==> config.mk <==
export PLATFORM = ihp-sg13g2
export DESIGN_NAME = aio_init_seq
export DESIGN_NICKNAME = d
export VERILOG_FILES = /design/src/rtl/aio_init_seq.sv
export SDC_FILE = /design/constraint.sdc
export NUM_CORES = 1
export LEC_CHECK = 0
export BUFFER_PORTS_ARGS = -buffer_cell sg13g2_buf_2
export CORE_UTILIZATION = 24
export CTS_CLUSTER_DIAMETER = 50
export CTS_CLUSTER_SIZE = 4
export DETAILED_ROUTE_END_ITERATION = 10
export PLACE_DENSITY_LB_ADDON = 0.15
export SLEW_MARGIN = 20
export SYNTH_ARGS = -nofsm -noshare
export SYNTH_HDL_FRONTEND = slang
export SYNTH_SLANG_ARGS = --single-unit
==> constraint.sdc <==
create_clock -name sys_clk -period 4.1 [get_ports sys_clk]
set_input_delay 0 -clock sys_clk [delete_from_list [all_inputs] [get_ports sys_clk]]
set_output_delay 0 -clock sys_clk [all_outputs]
set_load 0.05 [all_outputs]
==> src/rtl/aio_init_seq.sv <==
// aio_init_seq: parametrised board-initialisation sequencer.
// Runs N_STAGE init engines strictly in order. Each stage receives a one-cycle
// stage_en pulse, then the sequencer waits for that stage's done/error with a
// per-attempt timeout watchdog and bounded retries. The first failing stage and
// its cause are latched for diagnostics.
//
// Optional feature (macro AIO_INIT_SKIP_EN): adds input stage_skip, a per-stage
// bypass mask latched on the accepted init_start.
//
// Ports:
//   sys_clk      - system clock, rising edge
//   glbl_rst     - synchronous active-high reset
//   init_start   - start request, only honoured in IDLE
//   init_busy    - high from first stage_en through the init_ok/init_fail pulse
//   init_ok      - one-cycle pulse, every stage completed
//   init_fail    - one-cycle pulse, a stage failed after all retries
//   fail_stage   - latched index of the failing stage
//   fail_to      - latched cause: 1 = timeout, 0 = stage_error
//   cur_stage    - index of the stage currently running
//   retry_cnt    - retries used on the current stage
//   stage_en     - one-hot one-cycle start pulse per stage
//   stage_done   - per-stage completion
//   stage_error  - per-stage error
//   stage_skip   - per-stage bypass mask (AIO_INIT_SKIP_EN only)
module aio_init_seq #(
  parameter int N_STAGE   = 4,
  parameter int STG_W     = 4,
  parameter int TO_W      = 20,
  parameter int TIMEOUT   = 500000,
  parameter int MAX_RETRY = 2,
  parameter int RTY_W     = 2
) (
  input  logic               sys_clk,
  input  logic               glbl_rst,
  input  logic               init_start,
  output logic               init_busy,
  output logic               init_ok,
  output logic               init_fail,
  output logic [STG_W-1:0]   fail_stage,
  output logic               fail_to,
  output logic [STG_W-1:0]   cur_stage,
  output logic [RTY_W-1:0]   retry_cnt,
  output logic [N_STAGE-1:0] stage_en,
`ifdef AIO_INIT_SKIP_EN
  input  logic [N_STAGE-1:0] stage_skip,
`endif
  input  logic [N_STAGE-1:0] stage_done,
  input  logic [N_STAGE-1:0] stage_error
);

  typedef enum logic [2:0] {
    S_IDLE,
    S_LAUNCH,
    S_WAIT,
    S_OK,
    S_FAIL
  } state_e;

  localparam logic [TO_W-1:0]  TO_LAST   = TO_W'(TIMEOUT == 0 ? 0 : TIMEOUT - 1);
  localparam logic [STG_W-1:0] LAST_STG  = STG_W'(N_STAGE - 1);
  localparam logic [RTY_W-1:0] RTY_LIMIT = RTY_W'(MAX_RETRY);

  state_e             state_q, state_d;
  logic [STG_W-1:0]   cur_q, cur_d;
  logic [RTY_W-1:0]   rty_q, rty_d;
  logic [TO_W-1:0]    tmr_q, tmr_d;
  logic [STG_W-1:0]   fstg_q, fstg_d;
  logic               fto_q, fto_d;
`ifdef AIO_INIT_SKIP_EN
  logic [N_STAGE-1:0] skip_q, skip_d;
`endif

  logic cur_done, cur_err, cur_skip, to_hit, fault;

  always_ff @(posedge sys_clk) begin
    if (glbl_rst) begin
      state_q <= S_IDLE;
      cur_q   <= '0;
      rty_q   <= '0;
      tmr_q   <= '0;
      fstg_q  <= '0;
      fto_q   <= 1'b0;
`ifdef AIO_INIT_SKIP_EN
      skip_q  <= '0;
`endif
    end else begin
      state_q <= state_d;
      cur_q   <= cur_d;
      rty_q   <= rty_d;
      tmr_q   <= tmr_d;
      fstg_q  <= fstg_d;
      fto_q   <= fto_d;
`ifdef AIO_INIT_SKIP_EN
      skip_q  <= skip_d;
`endif
    end
  end

  always_comb begin
    state_d  = state_q;
    cur_d    = cur_q;
    rty_d    = rty_q;
    tmr_d    = tmr_q;
    fstg_d   = fstg_q;
    fto_d    = fto_q;
`ifdef AIO_INIT_SKIP_EN
    skip_d   = skip_q;
`endif
    stage_en = '0;
    cur_done = 1'b0;
    cur_err  = 1'b0;
    cur_skip = 1'b0;

    // Select only the current stage's response bits; a decode loop keeps the
    // index width independent of N_STAGE.
    for (int unsigned k = 0; k < N_STAGE; k++) begin
      if (cur_q == STG_W'(k)) begin
        cur_done = stage_done[k];
        cur_err  = stage_error[k];
`ifdef AIO_INIT_SKIP_EN
        cur_skip = skip_q[k];
`endif
      end
    end

    // Timeout only when neither done nor error arrived in the final cycle.
    to_hit = (TIMEOUT != 0) && (tmr_q == TO_LAST);
    fault  = cur_err || (!cur_done && to_hit);

    case (state_q)
      S_IDLE: begin
        if (init_start) begin
          state_d = S_LAUNCH;
          cur_d   = '0;
          rty_d   = '0;
          fstg_d  = '0;
          fto_d   = 1'b0;
`ifdef AIO_INIT_SKIP_EN
          skip_d  = stage_skip;
`endif
        end
      end
      S_LAUNCH: begin
        tmr_d = '0;
        if (cur_skip) begin
          rty_d = '0;
          if (cur_q == LAST_STG) begin
            state_d = S_OK;
          end else begin
            cur_d = cur_q + 1'b1;
          end
        end else begin
          for (int unsigned k = 0; k < N_STAGE; k++) begin
            if (cur_q == STG_W'(k)) begin
              stage_en[k] = 1'b1;
            end
          end
          state_d = S_WAIT;
        end
      end
      S_WAIT: begin
        // Saturate so the counter can never wrap back onto TO_LAST.
        if (tmr_q != '1) begin
          tmr_d = tmr_q + 1'b1;
        end
        if (fault) begin
          if (rty_q < RTY_LIMIT) begin
            rty_d   = rty_q + 1'b1;
            state_d = S_LAUNCH;
          end else begin
            fstg_d  = cur_q;
            fto_d   = !cur_err;
            state_d = S_FAIL;
          end
        end else if (cur_done) begin
          rty_d = '0;
          if (cur_q == LAST_STG) begin
            state_d = S_OK;
          end else begin
            cur_d   = cur_q + 1'b1;
            state_d = S_LAUNCH;
          end
        end
      end
      S_OK:    state_d = S_IDLE;
      S_FAIL:  state_d = S_IDLE;
      default: state_d = S_IDLE;
    endcase
  end

  assign init_busy  = (state_q != S_IDLE);
  assign init_ok    = (state_q == S_OK);
  assign init_fail  = (state_q == S_FAIL);
  assign fail_stage = fstg_q;
  assign fail_to    = fto_q;
  assign cur_stage  = cur_q;
  assign retry_cnt  = rty_q;

endmodule

==> qor.json, run 1 <==
{
  "grt.overflow.total": 0,
  "setup-violations-final": 0,
  "ys_seq_elements": 34,
  "final.min_clock_period_ps": 1655,
  "final_design_area_no_fill_um2": 4266,
  "sequential_share_of_the_synthesized_area_pct": 45.72,
  "syn_avg_cell_area_um2": 15.24,
  "register_area_um2": 1666,
  "finalSetupTns_ps": 0,
  "number_of_cells_on_the_worst_hold_path": 4,
  "drt_first_iter_violations": 81,
  "clockRootBuffer": "sg13g2_buf_4",
  "cp_cell_sequence": "and3_1 > and4_1 > nand3_1 > a21oi_2 > buf_1 > buf_1 > o21ai_1 > o21ai_1",
  "grt_setup_unrepaired": "false",
  "gp_routability_congestion": 0.5043,
  "detailed_route_wire_length_per_cell_um": 22.77,
  "cpMaxStageDelayCell": "sg13g2_and4_1",
  "synth_warnings": 1,
  "setup.worst_path.end_class": "flip-flop",
  "hold_path.class": "in2reg",
  "worst_skew_pair.late_latency_ps": 230,
  "tightestPinTransition_ps": 340.4,
  "status": "completed",
  "post-route-util_pct": 28.70,
  "rr_worst_depth": 8,
  "htree_levels": 3,
  "power_density_nw_per_um2": 156.4,
  "synth-main-ff-cell": "sg13g2_dfrbpq_1",
  "num_antenna_cells": 0,
  "fillers": 1053,
  "timing.critical_path.fanout_max": 8,
  "vias": 1805,
  "startpoint": "tmr_q[1]",
  "cellLeakagePower_uw": 0.6674,
  "detailedRoute.firstPassIterationCount": 4,
  "core_region_area_um2": 14860,
  "hold_viol": 0,
  "cap_violations": 0,
  "r2r-start": "tmr_q[1]",
  "tapcell.inserted": 0,
  "syn-instance-count": 239,
  "worstSetupPathDepth": 8,
  "layout-drive-gt1-share_pct": 13.33,
  "areaGrowthSynthToFinish_pct": 17.08,
  "die-area_um2": 25030,
  "cts.repair_timing.setup_buffer_count": 0,
  "metal3_length_mm": 3.350,
  "viasPerCell": 5.730,
  "fmax_mhz": 604.4,
  "post_dp_cell_area_um2": 4086,
  "max_stage_delay_ps": 260,
  "worst_ep_required_time_ps": 4200,
  "min_from": "stage_error[3]",
  "yosysTopAreaCellShare_pct": 45.72,
  "grt_antenna_before_repair": 0,
  "dp_hpwl_mm": 5.526,
  "cts.reportedPaths.clkPinSlew_ps": 40,
  "std_cell_rows": 32,
  "detail_route.drc_violations": 0,
  "synth_largest_area_cell": "sg13g2_dfrbpq_1",
  "number_of_buffers_added_by_the_clock_tree_synthesis_step": 9,
  "final_antenna_net_count": 0,
  "routed_wl_mm": 7.174,
  "fp.dieW_um": 158.2,
  "path_class": "reg2reg",
  "final-max-slew-violation-count": 0,
  "die_y_um": 158.2,
  "max-vdd-ir-drop_mv": 0.9145,
  "wl_metal4_um": 54,
  "grt_first_pass_wirelength_mm": 11.61,
  "drv_fanout": 0,
  "grt_util_all_layers_pct": 4.154,
  "worstPathBufferInverterCount": 2,
  "first_global_vias": 1912,
  "grt_max_degree": 9,
  "worst_ep_arrival_time_ps": 1750,
  "fin_crit_sh_pct": 40.35,
  "timing.critical_path.max_delay_family": "simple AND/OR/NAND/NOR gates",
  "multi_input_comb_area_um2": 1787,
  "synth_cell_types": 31,
  "nets": 322,
  "worst_slew_margin_rel_pct": 86.42,
  "post_synth_main_area_contributors": "sg13g2_dfrbpq_1 (46%), sg13g2_o21ai_1 (8.5%), sg13g2_nand3_1 (6.2%)",
  "combined_area_of_all_synthesized_cells_um2": 3643,
  "boundaryPins": 29,
  "tritoncts": "built",
  "final.setup_skew_ps": 5.741,
  "max-clock-path-buffers": 2,
  "metal2_length_mm": 3.768,
  "initial_utilization_pct": 24.51,
  "numClockSinks": 34,
  "io_buffer_count": 28,
  "setup.worst_path.start_class": "flip-flop"
}
==> cell usage after synthesis (6+ instances only) <==
| master | count |
|---|---|
| sg13g2_a21oi_1 | 22 |
| sg13g2_nor2b_1 | 7 |
| sg13g2_nor2_1 | 19 |
| sg13g2_buf_1 | 6 |
| sg13g2_dfrbpq_1 | 34 |
| sg13g2_nor3_1 | 7 |
| sg13g2_o21ai_1 | 34 |
| sg13g2_nand2_1 | 11 |
| sg13g2_and2_1 | 15 |
| sg13g2_inv_1 | 11 |
| sg13g2_nand3_1 | 25 |
==> registers in the layout, summed over array words and instances (netlist names) <==
signal	count
fail_stage	4
retry_cnt	2
state_q	3
fail_to	1
tmr_q	20
cur_stage	4
==> placed cells by master, fill, tap and decap left out, drive strengths merged, types with 8 or more instances in the layout <==
master	Yosys	routed
dfrbpq	34	34
nand2	12	12
nand3	25	25
nor2	19	19
buf	11	47
inv	11	17
nor2b	8	8
a21oi	24	24
and2	15	15
o21ai	34	34
nor3	8	8
tiehi	1	34
==> routing by layer <==
layer   part of all wire [%]  global-route usage, %
Metal5                     0                      0
Metal4                  0.75                      0
Metal3                    47                  7.032
Metal2                    53                  9.877
==> kinds of logic (layout without fill, tap and decap cells) <==
| kind of cell | Yosys count | in the layout | share of synthesized area [%] |
|---|---|---|---|
| AND/OR/NAND/NOR | 109 | 109 | 26.89 |
| flip-flops | 34 | 34 | 45.72 |
| other | 1 | 34 | 0.1992 |
| multiplexers | 7 | 7 | 4.582 |
| AO/OA/AOI/OAI | 66 | 66 | 17.58 |
| buffers and inverters | 22 | 65 | 5.030 |
==> area by class of cell <==
type	instances	share of cell area, %
Sequential cell	34	39.05
Clock buffer	9	3.063
Tie cell	34	5.785
Multi-Input combinational cell	182	41.90
Timing Repair Buffer	39	8.039
Inverter	11	1.404
Clock inverter	6	0.7656
==> final timing paths <==
path	endpoint	slack, ps
max	tmr_q[2]	2450
min reg2reg	fail_to	300
min	state_q[1]	90
max reg2reg	tmr_q[2]	2450
==> repair_timing <==
action,4_1_cts,5_1_grt
hold endpoints to repair,4,0
hold buffers,1,0
gates resized for setup,0,0
==> worst min-delay path, delay by kind of cell <==
family / cells / cell delay (ps)
buffers and inverters: 1 / 70
AOI/OAI and AO/OA: 2 / 170
and+or+nand+nor: 1 / 40
==> through the flow <==
stage / worst slack (ps) / hold WS, ps / std cells / total power, µW
2_1_floorplan: 2667 / 146.8 / 272 / 489.4
3_3_place_gp: 2493 / 198.0 / 299 / 501.0
3_5_place_dp: 2441 / 192.4 / 299 / 501.0
4_1_cts: 2423 / 85.85 / 315 / 674.4
5_1_grt: 2310 / 94.19 / 315 / 695.3
6_report: 2445 / 91.83 / 315 / 667.3
==> where the power goes <==
group / internal, µW / switching, µW
logic: 13.6 / 27.6
registers: 453 / 2.39
clock network: 84.8 / 85.7
(Power assumes the default switching activity.)
==> run 2, diff against run 1 <==
Settings changed: ABC_AREA set to 1.
Clock period 4.1 ns to 1.45 ns, I/O delays scaled along.
==> qor.json, run 2 <==
{
  "status": "finished, violations left",
  "violations": "setup timing",
  "cpMaxStageDelayCell": "sg13g2_dfrbpq_1",
  "vias": 2181,
  "path_class": "reg2reg",
  "grt_antenna_before_repair": 0,
  "initial_utilization_pct": 24.94,
  "viasPerCell": 4.912,
  "dp_hpwl_mm": 6.415,
  "drt_first_iter_violations": 98,
  "synthTopCellsByCount": "sg13g2_nand2_1 (53), sg13g2_inv_1 (42), sg13g2_dfrbpq_1 (34)",
  "synth_warnings": 1,
  "std_cell_rows": 32,
  "layout-drive-gt1-share_pct": 20.72,
  "registers.top_by_ff_count": "tmr_q",
  "core_region_area_um2": 15100,
  "final_antenna_net_count": 0,
  "max_stage_delay_ps": 180,
  "cp_cell_sequence": "nand3_1 > nor3_2 > nand4_1 > buf_2 > nor3_2 > nand4_1 > nor3_2 > nand4_1 > nand2_2 > buf_2 > buf_8 > nand4_1 > a21oi_1",
  "worstPathBufferInverterCount": 3,
  "metal2_length_mm": 4.558,
  "metal3_length_mm": 3.704,
  "routed_wl_mm": 8.333,
  "max-clock-path-buffers": 2,
  "htree_levels": 3,
  "detail_route.drc_violations": 0,
  "max-vdd-ir-drop_mv": 7.635,
  "cellLeakagePower_uw": 0.6247,
  "io_buffer_count": 28,
  "num_antenna_cells": 0,
  "cts_hold_repair.buffers": 0,
  "gp_routability_congestion": 0.4461,
  "grt_setup_unrepaired": "true",
  "cts.reportedPaths.clkPinSlew_ps": 50,
  "largest_reg_flops": 20,
  "syn_avg_cell_area_um2": 13.03,
  "numClockSinks": 34,
  "ys_seq_elements": 34,
  "synth_largest_area_cell": "sg13g2_dfrbpq_1",
  "final.setup_skew_ps": 7.613,
  "die-area_um2": 25680,
  "die_y_um": 160.2,
  "fp.dieW_um": 160.2,
  "tightestPinTransition_ps": 234.9,
  "layout_common_cells": "sg13g2_buf_1 (80), sg13g2_nand2_1 (45), sg13g2_inv_1 (43)",
  "syn-instance-count": 289,
  "timing.critical_path.max_delay_family": "simple AND/OR/NAND/NOR gates",
  "worst_ep_arrival_time_ps": 1820,
  "post_synth_main_area_contributors": "sg13g2_dfrbpq_1 (44%), sg13g2_nand2_1 (10%), sg13g2_nand4_1 (7.5%)",
  "boundaryPins": 29,
  "detailedRoute.firstPassIterationCount": 4,
  "worst_path_most_repeated_cell": "sg13g2_nand4_1",
  "sequential_share_of_the_synthesized_area_pct": 44.24,
  "detailed_route_wire_length_per_cell_um": 18.77,
  "final.setup.worst_slack_ps": -273.9,
  "synth_cell_types": 19,
  "grt_first_pass_wirelength_mm": 13.66,
  "count_leader_synth": "sg13g2_nand2_1",
  "setup.worst_path.end_class": "flip-flop",
  "number_of_buffers_added_by_the_clock_tree_synthesis_step": 9,
  "worst_skew_pair.late_latency_ps": 230,
  "final-max-slew-violation-count": 0,
  "cap_violations": 0,
  "wl_metal4_um": 70,
  "setup.worst_path.start_class": "flip-flop",
  "dp_worst_setup_slack_ps": -288.9,
  "grt.overflow.total": 0,
  "nets": 451,
  "fin_crit_sh_pct": 118.9,
  "final.min_clock_period_ps": 1724,
  "first_global_vias": 2294,
  "grt_util_all_layers_pct": 4.633,
  "worst_slew_margin_rel_pct": 90.63,
  "hold_ws_ps": 70.81,
  "fillers": 1055,
  "yosysTopAreaCellShare_pct": 44.24,
  "report.power.total_uw": 2957,
  "hold_path.class": "in2reg",
  "hold_viol": 0,
  "timing.critical_path.fanout_max": 6,
  "clockRootBuffer": "sg13g2_buf_4",
  "combined_area_of_all_synthesized_cells_um2": 3765,
  "final_common_cell": "sg13g2_buf_1",
  "tritoncts": "built",
  "synth-main-ff-cell": "sg13g2_dfrbpq_1",
  "areaGrowthSynthToFinish_pct": 39.33,
  "setup-violations-final": 31,
  "fmax_mhz": 580.1,
  "grt_max_degree": 9,
  "worst_ep_required_time_ps": 1550,
  "drv_fanout": 0,
  "power_density_nw_per_um2": 563.7,
  "tapcell.inserted": 0
}
==> run 2: changes by cell type after synthesis, moves of 10 or more <==
cell,before,now
sg13g2_nand2_1,11,53
sg13g2_inv_1,11,42
sg13g2_o21ai_1,34,6
sg13g2_nand4_1,4,26
sg13g2_and2_1,15,0
sg13g2_nor2b_1,7,17
==> run 2: metal layers <==
metal   global-route usage (%)  share of wire (%)  vias up
Metal3                   7.954                 44       14
Metal5                       0                  0        -
Metal1                       -                  -     1253
Metal2                   10.90                 55      914
Metal4                       0               0.84        0
==> run 2: worst paths after layout <==
check	start	endpoint	slack, ps	cells past startpoint
worst max-delay path	tmr_q[2]	tmr_q[3]	-270	13
worst min-delay path	glbl_rst	tmr_q[13]	70	4
worst max register to register	tmr_q[2]	tmr_q[3]	-270	13
worst min register to register	fail_to	fail_to	310	2
==> run 2: area by class of cell <==
cell class	count	area, µm²	share of cell area (%)
Clock buffer	9	130.6	2.490
Inverter	42	241.3	4.600
Sequential cell	34	1675	31.93
Tie cell	34	246.8	4.704
Timing Repair Buffer	121	1022	19.47
Clock inverter	6	32.66	0.6226
Multi-Input combinational cell	198	1898	36.18
==> run 2: worst min-delay path, stage by stage <==
cell            delay, ps
sg13g2_buf_2           60
sg13g2_inv_1          120
sg13g2_nand2_1         70
sg13g2_nor2b_1         30
==> run 2: logic make-up (layout without fill, tap and decap cells) <==
logic type             after synthesis  in the layout  share of synthesized area [%]
flip-flops                          34             34                          44.24
AND/OR/NAND/NOR                    165            165                          38.36
buffers and inverters               56            178                          9.060
AO/OA/AOI/OAI                       33             33                          8.145
other                                1             34                         0.1928
==> run 2: where the power goes <==
part	internal [µW]	total (µW)	switching [µW]
sequential	1450	1500	45.9
clock	240	491	250
combinational	402	969	566
==> run 2: what timing repair did <==
| action | in CTS | in global routing |
|---|---|---|
| setup endpoints to repair | 33 | 34 |
| setup buffers | 19 | 10 |
| resized for setup | 14 | 30 |
| pin swaps | 5 | 8 |
==> run 2: per-stage QoR <==
step / instance area, µm² / TNS [ps] / util, % / cells
3_3_place_gp: 4708 / -4101 / 31.19 / 407
2_1_floorplan: 4012 / -4479 / - / 322
5_1_grt: 5245 / -11110 / 34.75 / 444
4_1_cts: 5051 / -4759 / 33.46 / 438
6_report: 5245 / -5583 / 34.75 / 444
3_5_place_dp: 4708 / -5560 / 31.19 / 407
==> run 3, diff against run 2 <==
Clock period 1.45 ns to 2.2 ns, I/O delays scaled along.
==> qor.json, run 3 (synthesis results as in run 2) <==
{
  "status": "completed",
  "fmax_mhz": 498.4,
  "max-vdd-ir-drop_mv": 4.841,
  "layout-drive-gt1-share_pct": 10.96,
  "setup-violations-final": 0,
  "metal2_length_mm": 4.063,
  "timing.critical_path.fanout_max": 5,
  "layout_common_cells": "sg13g2_nand2_1 (53), sg13g2_inv_1 (48), sg13g2_dfrbpq_1 (34), sg13g2_tiehi (34), sg13g2_buf_2 (29)",
  "detailed_route_wire_length_per_cell_um": 22.06,
  "worst_slew_margin_rel_pct": 87.74,
  "final_common_cell": "sg13g2_nand2_1",
  "r2r-start": "tmr_q[1]",
  "initial_utilization_pct": 24.94,
  "final-max-slew-violation-count": 0,
  "post_cts.resized_instances": 0,
  "gp_routability_congestion": 0.5223,
  "dp_hpwl_mm": 6.371,
  "io_buffer_count": 28,
  "finalSetupTns_ps": 0,
  "detail_route.drc_violations": 0,
  "hold_path.class": "in2reg",
  "setup.worst_path.start_class": "flip-flop",
  "drt_first_iter_violations": 94,
  "multi_input_comb_area_um2": 1751,
  "cap_violations": 0,
  "die-area_um2": 25680,
  "tightestPinTransition_ps": 307.3,
  "grt_first_pass_wirelength_mm": 13.05,
  "worst_skew_pair.late_latency_ps": 240,
  "fin_crit_sh_pct": 91.19,
  "power_density_nw_per_um2": 405.3,
  "final.setup.worst_slack_ps": 193.7,
  "stdcell_count": 374,
  "core_region_area_um2": 15100,
  "nets": 381,
  "final.min_clock_period_ps": 2006,
  "dp_worst_setup_slack_ps": 199.7,
  "register_area_um2": 1666,
  "end_of_the_worst_hold_path": "state_q[1]",
  "wl_metal4_um": 162,
  "dpl.cell_count": 356,
  "min_from": "init_start",
  "number_of_buffers_added_by_the_clock_tree_synthesis_step": 9,
  "cts.reportedPaths.clkPinSlew_ps": 40,
  "grt_antenna_before_repair": 0,
  "final.setup_skew_ps": 8.859,
  "drv_fanout": 0,
  "areaGrowthSynthToFinish_pct": 19.18,
  "num_antenna_cells": 0,
  "grt.overflow.total": 0,
  "cellLeakagePower_uw": 0.6682,
  "first_global_vias": 2097,
  "registers.top_by_ff_count": "tmr_q",
  "clockRootBuffer": "sg13g2_buf_4",
  "tritoncts": "built",
  "final_antenna_net_count": 0,
  "number_of_cells_on_the_worst_hold_path": 4,
  "setup.worst_path.end_class": "flip-flop",
  "htree_levels": 3,
  "max-clock-path-buffers": 2,
  "worst_ep_required_time_ps": 2310,
  "hold_viol": 0,
  "die_y_um": 160.2,
  "grt_setup_unrepaired": "false",
  "grt_max_degree": 9,
  "detailedRoute.firstPassIterationCount": 4,
  "tapcell.inserted": 0,
  "boundaryPins": 29,
  "numClockSinks": 34,
  "path_class": "reg2reg",
  "fp.dieW_um": 160.2,
  "reg2reg_setup_slack_ps": 190,
  "largest_reg_flops": 20,
  "viasPerCell": 5.465,
  "rr_worst_depth": 13,
  "fillers": 1066,
  "routed_wl_mm": 8.249,
  "std_cell_rows": 32,
  "vias": 2044,
  "metal3_length_mm": 4.023,
  "worst_r2r_endpoint": "tmr_q[8]",
  "grt_util_all_layers_pct": 4.580,
  "worst_ep_arrival_time_ps": 2110
}
## run 3: changes by cell type in the layout (fill, tap and decap cells not counted), moves of 6 or more
cell / previous run / this run
sg13g2_nand2_2: 8 / 0
sg13g2_nor2_1: 20 / 26
sg13g2_a21oi_2: 9 / 0
sg13g2_nand2_1: 45 / 53
sg13g2_buf_1: 80 / 21
sg13g2_a21oi_1: 16 / 25
sg13g2_buf_2: 35 / 29
sg13g2_nor2_2: 6 / 0
## run 3: how the worst max path moves through the flow
stage	from	endpoint	slack, ps	depth (start not counted)
finish	tmr_q[1]	tmr_q[8]	190	13
global route	tmr_q[0]	tmr_q[3]	50	12
CTS	tmr_q[1]	tmr_q[2]	190	12
detailed placement	tmr_q[1]	tmr_q[8]	200	12
global placement	tmr_q[1]	tmr_q[2]	260	12
floorplan	tmr_q[1]	tmr_q[1]	520	12
## run 3: worst max-delay path: stages (launching register included)
cell             delay (ps)
sg13g2_dfrbpq_1         200
sg13g2_nand3_1          180
sg13g2_nor3_2           120
sg13g2_nand4_1          170
sg13g2_nor3_2           130
sg13g2_nand4_1          120
sg13g2_buf_2            110
sg13g2_nor3_2           100
sg13g2_nand4_1          180
sg13g2_nand2_1          140
sg13g2_nand3_1          120
sg13g2_buf_1            160
sg13g2_nand2_1           60
sg13g2_nor2b_1          100
## run 3: through the flow
step	hold WS, ps	instance area, µm²	power (µW)	util [%]
2_1_floorplan	146.2	4004	1361	-
3_5_place_dp	172.6	4291	1500	28.43
3_3_place_gp	168.5	4291	1503	28.43
4_1_cts	60.12	4471	1835	29.62
6_report	80.14	4487	1819	29.72
5_1_grt	72.62	4487	1923	29.72
## run 3: final cells by class
type | count | area share [%]
Sequential cell | 34 | 37.12
Inverter | 42 | 5.095
Tie cell | 34 | 5.499
Multi-Input combinational cell | 198 | 39.02
Clock buffer | 9 | 2.911
Timing Repair Buffer | 51 | 9.624
Clock inverter | 6 | 0.7279
## run 3: per-layer routing
layer | up-vias | share of wire (%) | track usage, %
Metal2 | 913 | 49 | 10.56
Metal1 | 1108 | - | -
Metal4 | 0 | 2.0 | 0
Metal3 | 23 | 49 | 8.021
Metal5 | - | 0 | 0
## run 3: repair_timing
item                       in CTS  in global routing
hold buffers                    1                  0
setup endpoints to repair       0                  1
hold endpoints to repair        4                  0
setup buffers                   0                  2
## run 3: where the power goes
part / internal (µW) / switching, µW
registers: 954 / 34.4
clock network: 158 / 171
logic: 169 / 330
